File: config.mk
export PLATFORM = asap7
export DESIGN_NAME = seq_div16x8_flat
export DESIGN_NICKNAME = d
export VERILOG_FILES = /design/src/rtl/seq_div16x8_if.sv /design/src/rtl/seq_div16x8.sv /design/src/flat_wrapper.sv
export SDC_FILE = /design/constraint.sdc
export NUM_CORES = 1
export LEC_CHECK = 0
export BUFFER_PORTS_ARGS = -buffer_cell BUFx2_ASAP7_75t_R
export CORE_ASPECT_RATIO = 0.8
export CORE_UTILIZATION = 50
export CORNER = BC
export DETAILED_ROUTE_END_ITERATION = 12
export PLACE_DENSITY_LB_ADDON = 0.2
export SYNTH_ARGS = -nofsm -noshare
export SYNTH_HDL_FRONTEND = slang
export SYNTH_SLANG_ARGS = --single-unit
File: constraint.sdc
# times in ps, capacitances in fF
create_clock -name clk -period 230 [get_ports clk]
set_clock_uncertainty 10 [all_clocks]
set_input_delay 57.5 -clock clk [delete_from_list [all_inputs] [get_ports clk]]
set_output_delay 57.5 -clock clk [all_outputs]
set_load 2 [all_outputs]
File: src/rtl/seq_div16x8_if.sv
// Operand/result handshake bundle for the sequential 16/8 divider.
// master drives operands and out_ready; slave is the divider.
interface seq_div16x8_if;
    logic        in_valid;
    logic        in_ready;
    logic [15:0] dividend;
    logic [7:0]  divisor;
    logic        out_valid;
    logic        out_ready;
    logic [15:0] quotient;
    logic [7:0]  remainder;
    logic        div_by_zero;

    modport master (
        output in_valid, dividend, divisor, out_ready,
        input  in_ready, out_valid, quotient, remainder, div_by_zero
    );

    modport slave (
        input  in_valid, dividend, divisor, out_ready,
        output in_ready, out_valid, quotient, remainder, div_by_zero
    );
endinterface

File: src/rtl/seq_div16x8.sv
// Restoring 16/8 divider, one quotient bit per cycle; result N=16-APPROX_LSBS edges after accept (1 for /0).
// Backpressure: result held in DONE until out_ready; in_ready low while an operation is in flight.
module seq_div16x8 #(
    parameter int APPROX_LSBS = 0
) (
    input  logic         clk,
    input  logic         rst_n,
    seq_div16x8_if.slave bus
);
    localparam int         N    = 16 - APPROX_LSBS;
    localparam logic [4:0] NCNT = 5'(N);

    typedef enum logic [1:0] {IDLE, CALC, DONE} state_t;

    state_t      state;
    logic [4:0]  cnt;
    logic [15:0] sreg;
    logic [7:0]  rem;
    logic [7:0]  dsr;

    logic [8:0]  trial;
    logic [8:0]  diff;
    logic        ge;
    logic [7:0]  rem_nxt;
    logic [15:0] sreg_nxt;

    // sreg holds the shifted dividend in its low N bits; quotient bits enter at
    // the LSB as dividend bits leave at position N-1, so after N steps the low
    // N bits are q'.
    always_comb begin
        trial    = {rem, sreg[N-1]};
        diff     = trial - {1'b0, dsr};
        ge       = (trial >= {1'b0, dsr});
        rem_nxt  = ge ? diff[7:0] : trial[7:0];
        sreg_nxt = {sreg[14:0], ge};
    end

    always_ff @(posedge clk or negedge rst_n) begin
        if (!rst_n) begin
            state           <= IDLE;
            cnt             <= 5'd0;
            sreg            <= 16'd0;
            rem             <= 8'd0;
            dsr             <= 8'd0;
            bus.in_ready    <= 1'b1;
            bus.out_valid   <= 1'b0;
            bus.quotient    <= 16'd0;
            bus.remainder   <= 8'd0;
            bus.div_by_zero <= 1'b0;
        end else begin
            case (state)
                IDLE: begin
                    if (bus.in_valid) begin
                        bus.in_ready <= 1'b0;
                        dsr          <= bus.divisor;
                        if (bus.divisor == 8'd0) begin
                            state           <= DONE;
                            bus.quotient    <= 16'hFFFF;
                            bus.remainder   <= bus.dividend[7:0];
                            bus.div_by_zero <= 1'b1;
                        end else begin
                            state <= CALC;
                            cnt   <= NCNT;
                            rem   <= 8'd0;
                            sreg  <= bus.dividend >> APPROX_LSBS;
                        end
                    end
                end
                CALC: begin
                    rem  <= rem_nxt;
                    sreg <= sreg_nxt;
                    cnt  <= cnt - 5'd1;
                    if (cnt == 5'd1) begin
                        state           <= DONE;
                        bus.out_valid   <= 1'b1;
                        // Left shift drops the stale upper bits and zero-fills the skipped LSBs.
                        bus.quotient    <= sreg_nxt << APPROX_LSBS;
                        bus.remainder   <= rem_nxt;
                        bus.div_by_zero <= 1'b0;
                    end
                end
                DONE: begin
                    // Divide-by-zero arrives here with out_valid still low; raise it one edge later.
                    if (!bus.out_valid) begin
                        bus.out_valid <= 1'b1;
                    end else if (bus.out_ready) begin
                        bus.out_valid <= 1'b0;
                        bus.in_ready  <= 1'b1;
                        state         <= IDLE;
                    end
                end
                default: state <= IDLE;
            endcase
        end
    end
endmodule

File: src/flat_wrapper.sv
// flat-port wrapper written by rule: the top's interface ports become plain ports
module seq_div16x8_flat 
#(
    parameter int APPROX_LSBS = 0
)
  (clk, rst_n, bus_in_valid, bus_dividend, bus_divisor, bus_out_ready, bus_in_ready, bus_out_valid, bus_quotient, bus_remainder, bus_div_by_zero);
  seq_div16x8_if bus_i ();
  input  logic clk;
  input  logic rst_n;
  input wire logic [$bits(bus_i.in_valid)-1:0] bus_in_valid;
  input wire logic [$bits(bus_i.dividend)-1:0] bus_dividend;
  input wire logic [$bits(bus_i.divisor)-1:0] bus_divisor;
  input wire logic [$bits(bus_i.out_ready)-1:0] bus_out_ready;
  output wire logic [$bits(bus_i.in_ready)-1:0] bus_in_ready;
  output wire logic [$bits(bus_i.out_valid)-1:0] bus_out_valid;
  output wire logic [$bits(bus_i.quotient)-1:0] bus_quotient;
  output wire logic [$bits(bus_i.remainder)-1:0] bus_remainder;
  output wire logic [$bits(bus_i.div_by_zero)-1:0] bus_div_by_zero;
  assign bus_i.in_valid = bus_in_valid;
  assign bus_i.dividend = bus_dividend;
  assign bus_i.divisor = bus_divisor;
  assign bus_i.out_ready = bus_out_ready;
  assign bus_in_ready = bus_i.in_ready;
  assign bus_out_valid = bus_i.out_valid;
  assign bus_quotient = bus_i.quotient;
  assign bus_remainder = bus_i.remainder;
  assign bus_div_by_zero = bus_i.div_by_zero;
  seq_div16x8 #(.APPROX_LSBS(APPROX_LSBS)) u_core (.clk(clk), .rst_n(rst_n), .bus(bus_i));
endmodule
### Yosys cells after proc, flatten, opt, wreduce, memory -nomap -nowiden

Cells that the tools add are included.

* flip-flop bits (word level): 66
* input port bits: 28
* output and inout bits: 27
* word-level logic and storage cells: 69

* add/subtract/negate cells: 2
* order comparisons: 1
* equality and inequality tests: 9
* mux-type cells: 36
* reductions and logical operators: 11

Operators with widths (number)
* $mux 16: 5
* $pmux 16 s2: 2
* $mux 8: 6
* $pmux 8 s2: 2
* $reduce_and 4->1: 3
* $mux 2: 5
* $mux 5: 2
* $pmux 5 s2: 1
* $ge 9x8->1: 1
* $mux 1: 9
* $logic_not 8->1: 1
* $sub 8x8->8: 1
* $ne 2x1->1 const B: 3
* $ne 2x2->1 const B: 3
* $pmux 1 s2: 3
* $pmux 2 s3: 1
* $reduce_bool 2->1: 3
* $eq 5x1->1 const B: 1
* $sub 5x1->5 const B: 1
* $reduce_and 2->1: 2
* $reduce_and 3->1: 1
* $eq 2x1->1 const B: 1
* $eq 2x2->1 const B: 1
* $logic_not 2->1: 1

### Logic depth before layout (Yosys ltp)

Gate-level depths: netlist (run 1).

* depth in word-level cells: 4
* depth in mapped cells: 9
* gate-level depth less buffers: 9

### Worst setup path before layout (run 1)

No wires, ideal clock.

* path kind: input to register
* start: input bus_divisor[2]
* end: register, netlist name u_core.bus.remainder[0]
* library setup time: 14.8 ps
* arrival: 225.8 ps
* required time: 205.2 ps
* path slack: -20.6 ps
* stages on the path: 7
* path buffers: 0
* cells stage by stage: OR4x1 OR5x1 OR3x1 AO21x2 NAND2x1 AND4x1 AO221x2

* longest elaborated chain between the ends: 3

RTL lines
* start, declared: RTL line flat_wrapper.sv:12 `input wire logic [$bits(bus_i.divisor)-1:0] bus_divisor;`
* $logic_not 8->1: RTL line seq_div16x8.sv:56 `if (bus.divisor == 8'd0) begin`
* $ne 2x1->1 (no line)
* $reduce_and 4->1 (no line)

No other way between the ends.
A chain may end at the register's enable or synchronous reset.

### Final worst setup path (run 1)

* start: register u_core.sreg[15]
* end: register, netlist name u_core.bus.remainder[4]

* longest elaborated chain between the ends: 4
* elaborated cells between the ends (all ways): 5
* classes of those cells: 1 x add/sub; 1 x order compare; 3 x mux

RTL lines
* start, declared: RTL line seq_div16x8.sv:17 `logic [15:0] sreg;`
* start signal, assigned: RTL line seq_div16x8.sv:65 `sreg <= bus.dividend >> APPROX_LSBS;`
* start signal, assigned: RTL line seq_div16x8.sv:71 `sreg <= sreg_nxt;`
* $sub 8x8->8 / $ge 9x8->1 (equally long branches): RTL line seq_div16x8.sv:32, seq_div16x8.sv:33
* $mux 8 (*): RTL line seq_div16x8.sv:34 `rem_nxt = ge ? diff[7:0] : trial[7:0];`
* $mux 8 (*): RTL line seq_div16x8.sv:73 `if (cnt == 5'd1) begin`
* $pmux 8 s2 (*): RTL line seq_div16x8.sv:51 `case (state)`

Mark *: on every way between the ends. The rest lies on a longest branch, timed or not. The select of a mux whose other input is x is not followed.

==> results of run 1 <==
power groups by stage:
| stage | combinational, mW | sequential [mW] | clock (mW) |
|---|---|---|---|
| after global placement | 1.91 | 0.961 | 0 |
| final | 1.99 | 0.949 | 0.315 |
| after global routing | 2.08 | 0.964 | 0.331 |
| after floorplan | 1.50 | 0.957 | 0 |
| after CTS | 2.00 | 0.950 | 0.319 |
| after detailed placement | 1.93 | 0.963 | 0 |
metrics by stage:
step	setup WS (ps)	cell area (um^2)	std cells
2_1_floorplan	-14.0	57.8	437
3_3_place_gp	-24.8	66.8	596
3_5_place_dp	-27.7	66.8	596
4_1_cts	-8.76	69.2	618
5_1_grt	-13.1	69.2	618
6_report	-8.10	69.2	618
sequential cells by signal (all words and copies together) (netlist names), 2 cells and up:
signal and cells:
u_core.rem 8, u_core.state 2, u_core.dsr 8, u_core.bus.remainder 8
u_core.sreg 16, u_core.cnt 5, u_core.bus.quotient 16
kinds of logic (layout without fill, tap and decap cells):
group | Yosys count | after routing | share of synthesized area (%)
fa+ha+maj | 5 | 5 | 1.33
buf+inv | 65 | 177 | 6.72
other cells | 1 | 66 | 0.0800
xor+xnor | 13 | 13 | 3.82
simple gates | 110 | 110 | 18.3
flops | 66 | 66 | 45.8
compound gates | 112 | 113 | 24.0
layout make-up:
type	count	area, um^2
Clock buffer	13	1.41
Tie cell	66	2.89
Timing Repair Buffer	113	9.33
Tap cell	68	1.98
Fill cell	597	37.4
Sequential cell	66	25.0
Multi-Input combinational cell	241	26.1
Clock inverter	3	0.277
Inverter	48	2.17
Yosys cell counts (all sizes together):
library cell	instances
DFFASRHQN	66
INV	48
NAND2	39
AOI21	31
AND3	27
AO21	25
AND2	21
OA211	21
BUF	17
OA21	13
OR3	10
XNOR2	10
AO221	5
MAJ	4
NOR2	4
OA31	4
OAI21	3
XOR2	3
AND4	2
AND5	2
AO22	2
AO32	2
NAND3	2
OA22	2
OAI22	2
AO31	1
FA	1
OA221	1
OR2	1
OR4	1
OR5	1
TIEHI	1
per-layer routing:
layer / track usage (%) / vias up / routed length [um]
M1: - / 1551 / -
M2: 21.2 / 2199 / 431
M3: 17.0 / 212 / 502
M4: 3.02 / 34 / 101
M5: 2.42 / 0 / 31
M6: 0 / 0 / 0
M7: 0 / - / 0
repair_timing:
| item | 4_1_cts | 5_1_grt |
|---|---|---|
| pin swaps | 19 | 11 |
| gates cloned | 1 | 0 |
| setup buffers | 5 | 0 |
| endpoints found under the setup margin | 18 | 18 |
| gates resized for setup | 3 | 0 |
final timing paths:
| check | start | endpoint | depth (start not counted) |
|---|---|---|---|
| max | u_core.sreg[15]$_DFFE_PN0P_ | u_core.bus.remainder[4]$_DFFE_PN0P_ | 8 |
| min | rst_n | u_core.bus.remainder[1]$_DFFE_PN0P_ | 1 |
| max reg2reg | u_core.sreg[15]$_DFFE_PN0P_ | u_core.bus.remainder[4]$_DFFE_PN0P_ | 8 |
| min reg2reg | u_core.bus.quotient[4]$_DFFE_PN0P_ | u_core.bus.quotient[4]$_DFFE_PN0P_ | 1 |
| max in group asynchronous | rst_n | u_core.sreg[5]$_DFFE_PN0P_ | 2 |
| min in group clk | bus_divisor[5] | u_core.dsr[5]$_DFFE_PN0P_ | 2 |
worst max-delay path: stages (launching register included):
cell and delay, ps:
DFFASRHQNx1 53, AND2x2 26, FAx1 21, MAJx2 25, MAJx2 18, XOR2x2 23, AND2x2 14, AO21x1 17
OA22x2 17
==> impl_metrics.env, run 1 <==
export IMPL_status="finished, violations left"
export IMPL_violations="negative setup slack"
export IMPL_power_density_nw_per_um2=47100
export IMPL_ios=55
export IMPL_numCtsBuffers=9
export IMPL_dp_hpwl_um=824
export IMPL_synth_cell_types=38
export IMPL_hold_class="input port to asynchronous set/reset pin"
export IMPL_cp_arrival_ps=261
export IMPL_cts_tree="done"
export IMPL_crit_path_max_fanout=4
export IMPL_startpoint_type="flip-flop"
export IMPL_end_kind="flip-flop"
export IMPL_first_global_vias=3738
export IMPL_p_leak_nw=37.1
export IMPL_switchingPower_mw=1.26
export IMPL_setup_tns_ps=-86.4
export IMPL_syn_instance_count=372
export IMPL_track_usage_pct=8.88
export IMPL_die_w_um=13.7
export IMPL_core_area_um2=107
export IMPL_hold_viol=0
export IMPL_period_minus_slack_ps=238
export IMPL_drt_total_wl_um=1070
export IMPL_slew_headroom_pct=73.4
export IMPL_intPower_mw=2.00
export IMPL_grt_pass1_wl_um=1780
export IMPL_netlist_top_cells_area="DFFASRHQNx1 (46%), AOI21x1 (6.6%), NAND2x1 (6.2%)"
export IMPL_num_vias=3996
export IMPL_yosysTopAreaCell="DFFASRHQNx1"
export IMPL_syn_area_um2=54.6
export IMPL_detail_route_antenna_nets=0
export IMPL_seqPwrFrac_pct=29.1
export IMPL_ctsRootBufferMaster="BUFx4"
export IMPL_clockBufferDepth=2
export IMPL_setup_slack_ps=-8.10
export IMPL_yosysTopAreaCellShare_pct=45.8
export IMPL_cts_hold_buf=0
export IMPL_tightest_slew_ps=85.0
export IMPL_fin_crit_sh_pct=104
export IMPL_cts_clk_slew_worst_paths_ps=17
export IMPL_drt_pass1_iterations=3
export IMPL_grt_max_degree=35
export IMPL_layout_nets=574
export IMPL_drc_errors=0
export IMPL_drive_above_1_share_pct=39.1
export IMPL_maxSlewViolCount=0
export IMPL_drt_iter0_drc=135
export IMPL_clock_latency_ps=46
export IMPL_mostFrequentLayoutCells="DFFASRHQNx1 (66), TIEHIx1 (66), BUFx2 (56), BUFx3 (55), INVx1 (45)"
export IMPL_vias_per_cell=6.47
export IMPL_die_area_um2=155
export IMPL_num_rows=34
export IMPL_yosys_warnings=1
export IMPL_detail_route_wl_per_cell_um=1.72
export IMPL_critPathKind="flip-flop to flip-flop"
export IMPL_gr_total_overflow=0
export IMPL_holdWs_ps=10.4
export IMPL_ys_seq_area_share_pct=45.8
export IMPL_required_ps=253
export IMPL_diodes=0
export IMPL_cap_violations=0
export IMPL_swShare_pct=38.6
export IMPL_ir_drop_v=0.00950
export IMPL_ys_seq_elements=66
export IMPL_clkPwrFrac_pct=9.7
export IMPL_synth_area_per_cell_um2=0.147
export IMPL_start_util_pct=51.3
export IMPL_portBuffers=54
export IMPL_utilization_pct=64.9
export IMPL_die_h_um=11.4
export IMPL_gp_congestion=0.547
export IMPL_r2r_slack_ps=-8
export IMPL_area_delta_synth_final_pct=26.6
export IMPL_combPwrFrac_pct=61.2
export IMPL_htreeDepth=3
export IMPL_clock_fmax_mhz=4200
export IMPL_finalSetupViolCount=16
export IMPL_rsz0062_at_grt="true"
export IMPL_total_power_mw=3.26
export IMPL_cts_sinks=66
Note: power is estimated with default switching activity, not from simulation.
==> run 2, diff against run 1 <==
--- a/config.mk
+++ b/config.mk
@@ -11,6 +11,7 @@
 export CORNER = BC
 export DETAILED_ROUTE_END_ITERATION = 12
 export PLACE_DENSITY_LB_ADDON = 0.2
+export REMOVE_ABC_BUFFERS = 1
 export SYNTH_ARGS = -nofsm -noshare
 export SYNTH_HDL_FRONTEND = slang
 export SYNTH_SLANG_ARGS = --single-unit
==> run 2 against run 1 <==
Against the previous run:
- largest power group unchanged
- sequential power about the same
- largest cell class unchanged
- hold slack worse by 3.7 ps
- critical endpoint is now u_core.sreg[0]$_DFFE_PN0P_
- the run still ends with negative setup slack unresolved
- die area unchanged
==> impl_metrics.env, run 2 (synthesized netlist as in run 1, its figures left out) <==
export IMPL_status="finished, violations left"
export IMPL_violations="negative setup slack"
export IMPL_cts_clk_slew_worst_paths_ps=17
export IMPL_path_cells="XOR2x2 > AO221x1 > OR3x1 > OA221x2 > OAI21x1 > BUFx3 > AO21x1 > OA21x2"
export IMPL_gr_total_overflow=0
export IMPL_crit_path_max_fanout=10
export IMPL_end_kind="flip-flop"
export IMPL_startpoint_type="flip-flop"
export IMPL_die_h_um=11.4
export IMPL_ctsRootBufferMaster="BUFx4"
export IMPL_cts_sinks=66
export IMPL_slowest_stage="DFFASRHQNx1"
export IMPL_critPathKind="flip-flop to flip-flop"
export IMPL_htreeDepth=3
export IMPL_grt_pass1_wl_um=1840
export IMPL_gp_congestion=0.532
export IMPL_track_usage_pct=9.30
export IMPL_ir_drop_v=0.0100
export IMPL_core_area_um2=107
export IMPL_dp_hpwl_um=879
export IMPL_first_global_vias=3889
export IMPL_numCtsBuffers=9
export IMPL_area_delta_synth_final_pct=26.0
export IMPL_cts_tree="done"
export IMPL_cap_violations=0
export IMPL_start_util_pct=51.3
export IMPL_holdWs_ps=6.69
export IMPL_fin_crit_sh_pct=107
export IMPL_finalNonFillerCells=615
export IMPL_period_minus_slack_ps=246
export IMPL_post_cts_repair_setup_buffers=0
export IMPL_placed_cell_area_um2=67.2
export IMPL_hold_class="input port to asynchronous set/reset pin"
export IMPL_critPathBufInv=1
export IMPL_cp_slowest_stage_delay_ps=54
export IMPL_rsz0062_at_grt="true"
export IMPL_vias_per_cell=6.69
export IMPL_required_ps=252
export IMPL_drt_total_wl_um=1140
export IMPL_layout_nets=572
export IMPL_fill_cells=561
export IMPL_hold_viol=0
export IMPL_detail_route_antenna_nets=0
export IMPL_mostFrequentLayoutCells="DFFASRHQNx1 (66), TIEHIx1 (66), BUFx2 (57), BUFx3 (52), INVx1 (45)"
export IMPL_diodes=0
export IMPL_crit_family="compound AO/OA/AOI/OAI gates"
export IMPL_drc_errors=0
export IMPL_slew_headroom_pct=81.2
export IMPL_num_rows=34
export IMPL_power_density_nw_per_um2=46900
export IMPL_portBuffers=54
export IMPL_clock_fmax_mhz=4070
export IMPL_drive_above_1_share_pct=38.9
export IMPL_num_vias=4114
export IMPL_dpl_cell_count=600
export IMPL_finalSetupViolCount=18
export IMPL_setup_slack_ps=-15.8
export IMPL_detail_route_wl_per_cell_um=1.85
export IMPL_p_leak_nw=37.1
export IMPL_tightest_slew_ps=60.1
export IMPL_clockBufferDepth=2
export IMPL_stdcell_area_um2=68.8
export IMPL_maxSlewViolCount=0
export IMPL_grt_max_degree=37
export IMPL_cp_arrival_ps=267
export IMPL_clock_latency_ps=46
export IMPL_ios=55
export IMPL_die_area_um2=155
export IMPL_die_w_um=13.7
export IMPL_drt_pass1_iterations=4
export IMPL_drt_iter0_drc=51
export IMPL_reg_top3="u_core.bus.quotient x16, u_core.sreg x16"
==> run 2: area by class of cell <==
| cell class | instances | area [um^2] | share of cell area, % |
|---|---|---|---|
| multi-input combinational | 240 | 25.9 | 37.6 |
| sequential | 66 | 25.0 | 36.3 |
| timing repair buffer | 112 | 9.36 | 13.6 |
| tie | 66 | 2.89 | 4.19 |
| inverter | 48 | 2.17 | 3.16 |
| tap | 68 | 1.98 | 2.88 |
| clock buffer | 13 | 1.37 | 1.99 |
| clock inverter | 2 | 0.146 | 0.212 |
==> run 2: stage by stage <==
stage / TNS [ps] / total power [mW] / util (%) / setup slack, ps
floorplan: -1588 / 2.39 / - / -54.0
global placement: -1322 / 2.91 / 63.1 / -31.0
detailed placement: -1394 / 2.93 / 63.1 / -33.6
CTS: -153 / 3.23 / 64.6 / -13.4
global route: -269 / 3.34 / 64.6 / -20.4
finish: -190 / 3.23 / 64.6 / -15.8
==> run 2: worst paths after layout <==
kind | slack [ps] | cells past startpoint | startpoint | to
max in group asynchronous | 152 | 2 | rst_n | u_core.bus.quotient[0]$_DFFE_PN0P_
min in group clk | 14 | 2 | bus_divisor[5] | u_core.dsr[5]$_DFFE_PN0P_
worst max register to register | -16 | 8 | u_core.rem[1]$_DFFE_PN0P_ | u_core.sreg[0]$_DFFE_PN0P_
worst min-delay path | 7 | 1 | rst_n | u_core.bus.out_valid$_DFFE_PN0P_
worst min register to register | 29 | 1 | u_core.bus.quotient[6]$_DFFE_PN0P_ | u_core.bus.quotient[6]$_DFFE_PN0P_
worst max-delay path | -16 | 8 | u_core.rem[1]$_DFFE_PN0P_ | u_core.sreg[0]$_DFFE_PN0P_
==> run 2: what timing repair did <==
action | in CTS | in global routing
hold buffers | 0 | 0
endpoints found under the setup margin | 17 | 18
pin swaps | 16 | 6
gates resized for setup | 2 | 1
hold endpoints to repair | 0 | 0
==> run 2: where the power goes <==
group	internal [mW]	leakage, nW	switching (mW)
Combinational	1.08	28.1	0.911
Sequential	0.762	7.85	0.187
Clock	0.143	1.14	0.151
==> run 2: routing by layer <==
layer / vias to the layer above / global-route usage, % / share of wire [%] / wire length [um]
M1: 1545 / - / - / -
M2: 2287 / 22.2 / 40 / 453
M3: 245 / 18.1 / 48 / 548
M4: 37 / 3.00 / 9.7 / 111
M5: 0 / 2.19 / 2.4 / 27
M6: 0 / 0 / 0 / 0
M7: - / 0 / 0 / 0
==> run 3, diff against run 2 <==
--- a/config.mk
+++ b/config.mk
@@ -15,3 +15,4 @@
 export SYNTH_ARGS = -nofsm -noshare
 export SYNTH_HDL_FRONTEND = slang
 export SYNTH_SLANG_ARGS = --single-unit
+export TNS_END_PERCENT = 1
==> run 3 against run 2 <==
Against the previous run:
- the flow still finishes with violations (negative setup slack)
- setup slack got worse by 0.062 ps
- power fell by 0.32%
- via count barely moved
- core utilization fell by 0.055 points
- combinational power barely moved
- cell count did not move
- register-to-register slack barely moved
- sequential cell count did not move
- count of clock-buffer cells in the layout did not move
- global-route usage barely moved
- first-iteration DRC count rose by 9.8%
- critical path type unchanged
- critical endpoint unchanged
- largest power group unchanged
- highest routed layer unchanged
==> impl_metrics.env, run 3 (synthesized netlist as in run 1, its figures left out) <==
export IMPL_first_global_vias=3888
export IMPL_slew_headroom_pct=81.2
export IMPL_finalSetupViolCount=18
export IMPL_drc_errors=0
export IMPL_num_vias=4111
export IMPL_detail_route_wl_per_cell_um=1.85
export IMPL_fin_crit_sh_pct=107
export IMPL_layout_nets=572
export IMPL_gr_total_overflow=0
export IMPL_r2r_start="u_core.rem[1]$_DFFE_PN0P_"
export IMPL_critPathKind="flip-flop to flip-flop"
export IMPL_finalNonFillerCells=615
export IMPL_dp_hpwl_um=879
export IMPL_cts_hold_buf=0
export IMPL_ir_drop_v=0.00999
export IMPL_diodes=0
export IMPL_violations="negative setup slack"
export IMPL_drt_iter0_drc=56
export IMPL_post_cts_repair_setup_buffers=0
export IMPL_setup_slack_ps=-15.9
export IMPL_die_h_um=11.4
export IMPL_status="finished, violations left"
export IMPL_clockBufferDepth=2
export IMPL_gp_congestion=0.532
export IMPL_hold_viol=0
export IMPL_p_leak_nw=37.0
export IMPL_num_rows=34
export IMPL_portBuffers=54
export IMPL_tightest_slew_ps=60.1
export IMPL_track_usage_pct=9.27
export IMPL_grt_busiest_layer="M2"
export IMPL_ctsRootBufferMaster="BUFx4"
export IMPL_crit_path_max_fanout=10
export IMPL_htreeDepth=3
export IMPL_r2r_slack_ps=-16
export IMPL_numCtsBuffers=9
export IMPL_cp_arrival_ps=268
export IMPL_dpl_cell_count=600
export IMPL_rsz0062_at_grt="true"
export IMPL_utilization_pct=64.5
export IMPL_detail_route_antenna_nets=0
export IMPL_slowest_stage="DFFASRHQNx1"
export IMPL_setup_tns_ps=-183
export IMPL_vias_per_cell=6.68
export IMPL_drt_pass1_iterations=4
export IMPL_path_cells="XOR2x2 > AO221x1 > OR3x1 > OA221x2 > OAI21x1 > BUFx3 > AO21x1 > OA21x2"
export IMPL_end_kind="flip-flop"
export IMPL_period_minus_slack_ps=246
export IMPL_die_area_um2=155
export IMPL_clock_fmax_mhz=4070
export IMPL_use_m4_pct=3.00
export IMPL_core_area_um2=107
export IMPL_cp_slowest_stage_delay_ps=54
export IMPL_reg_top3="u_core.bus.quotient x16, u_core.sreg x16"
export IMPL_area_delta_synth_final_pct=25.9
export IMPL_ios=55
export IMPL_crit_start="u_core.rem[1]$_DFFE_PN0P_"
export IMPL_start_util_pct=51.3
export IMPL_grt_pass1_wl_um=1840
export IMPL_required_ps=252
export IMPL_holdWs_ps=6.61
export IMPL_total_power_mw=3.22
export IMPL_cap_violations=0
export IMPL_clock_latency_ps=46
export IMPL_startpoint_type="flip-flop"
export IMPL_grt_max_degree=37
export IMPL_cts_clk_slew_worst_paths_ps=17
export IMPL_grtUsagem3_pct=18.0
export IMPL_maxSlewViolCount=0
export IMPL_drive_above_1_share_pct=38.9
export IMPL_power_density_nw_per_um2=46800
export IMPL_mostFrequentLayoutCells="DFFASRHQNx1 (66), TIEHIx1 (66), BUFx2 (57), BUFx3 (53), INVx1 (45)"
export IMPL_use_m2_pct=22.2
export IMPL_hold_class="input port to asynchronous set/reset pin"
export IMPL_die_w_um=13.7
export IMPL_drt_total_wl_um=1140
export IMPL_cts_sinks=66
export IMPL_cts_tree="done"
[run 3: changes by cell type in the layout (fill, tap and decap cells not counted)]
cell / before / now
BUFx3: 52 / 53
BUFx6f: 6 / 5
[run 3: layout make-up]
cell class / instances / area [um^2]
Clock buffer: 13 / 1.37
Clock inverter: 2 / 0.146
Fill cell: 561 / 37.8
Inverter: 48 / 2.17
Multi-Input combinational cell: 240 / 25.9
Sequential cell: 66 / 25.0
Tap cell: 68 / 1.98
Tie cell: 66 / 2.89
Timing Repair Buffer: 112 / 9.30
[run 3: metal layers]
layer / part of all wire, % / wire length (um)
M2: 40 / 452
M3: 48 / 543
M4: 9.9 / 113
M5: 2.4 / 27
M6: 0 / 0
M7: 0 / 0
[run 3: final timing paths]
path	endpoint	depth (start not counted)
worst min register to register	u_core.bus.quotient[6]$_DFFE_PN0P_	1
worst min-delay path	u_core.bus.out_valid$_DFFE_PN0P_	1
max in group asynchronous	u_core.bus.quotient[0]$_DFFE_PN0P_	2
worst max-delay path	u_core.sreg[0]$_DFFE_PN0P_	8
worst max register to register	u_core.sreg[0]$_DFFE_PN0P_	8
min in group clk	u_core.dsr[5]$_DFFE_PN0P_	2
[run 3: where the power goes]
| group | switching [mW] | internal, mW |
|---|---|---|
| clock network | 0.151 | 0.143 |
| logic | 0.908 | 1.07 |
| registers | 0.187 | 0.762 |
| total | 1.25 | 1.97 |
[run 3: critical path: cells and delay by family (launching register included)]
| kind | cells | cell delay [ps] |
|---|---|---|
| AOI/OAI and AO/OA | 5 | 96 |
| buffers and inverters | 1 | 21 |
| and+or+nand+nor | 1 | 21 |
| xor gates and xnor gates | 1 | 27 |
| DFF | 1 | 54 |
[run 3: what timing repair did]
action / in CTS / in global routing
pin swaps: 12 / 2
gates resized for setup: 1 / 1
setup endpoints to repair: 17 / 18
[run 3: through the flow]
stage	setup WS, ps	instance area, um^2
after floorplan	-54.0	56.0
after global placement	-31.0	67.2
after detailed placement	-33.6	67.2
after CTS	-13.5	68.8
after global routing	-20.6	68.8
final	-15.9	68.8
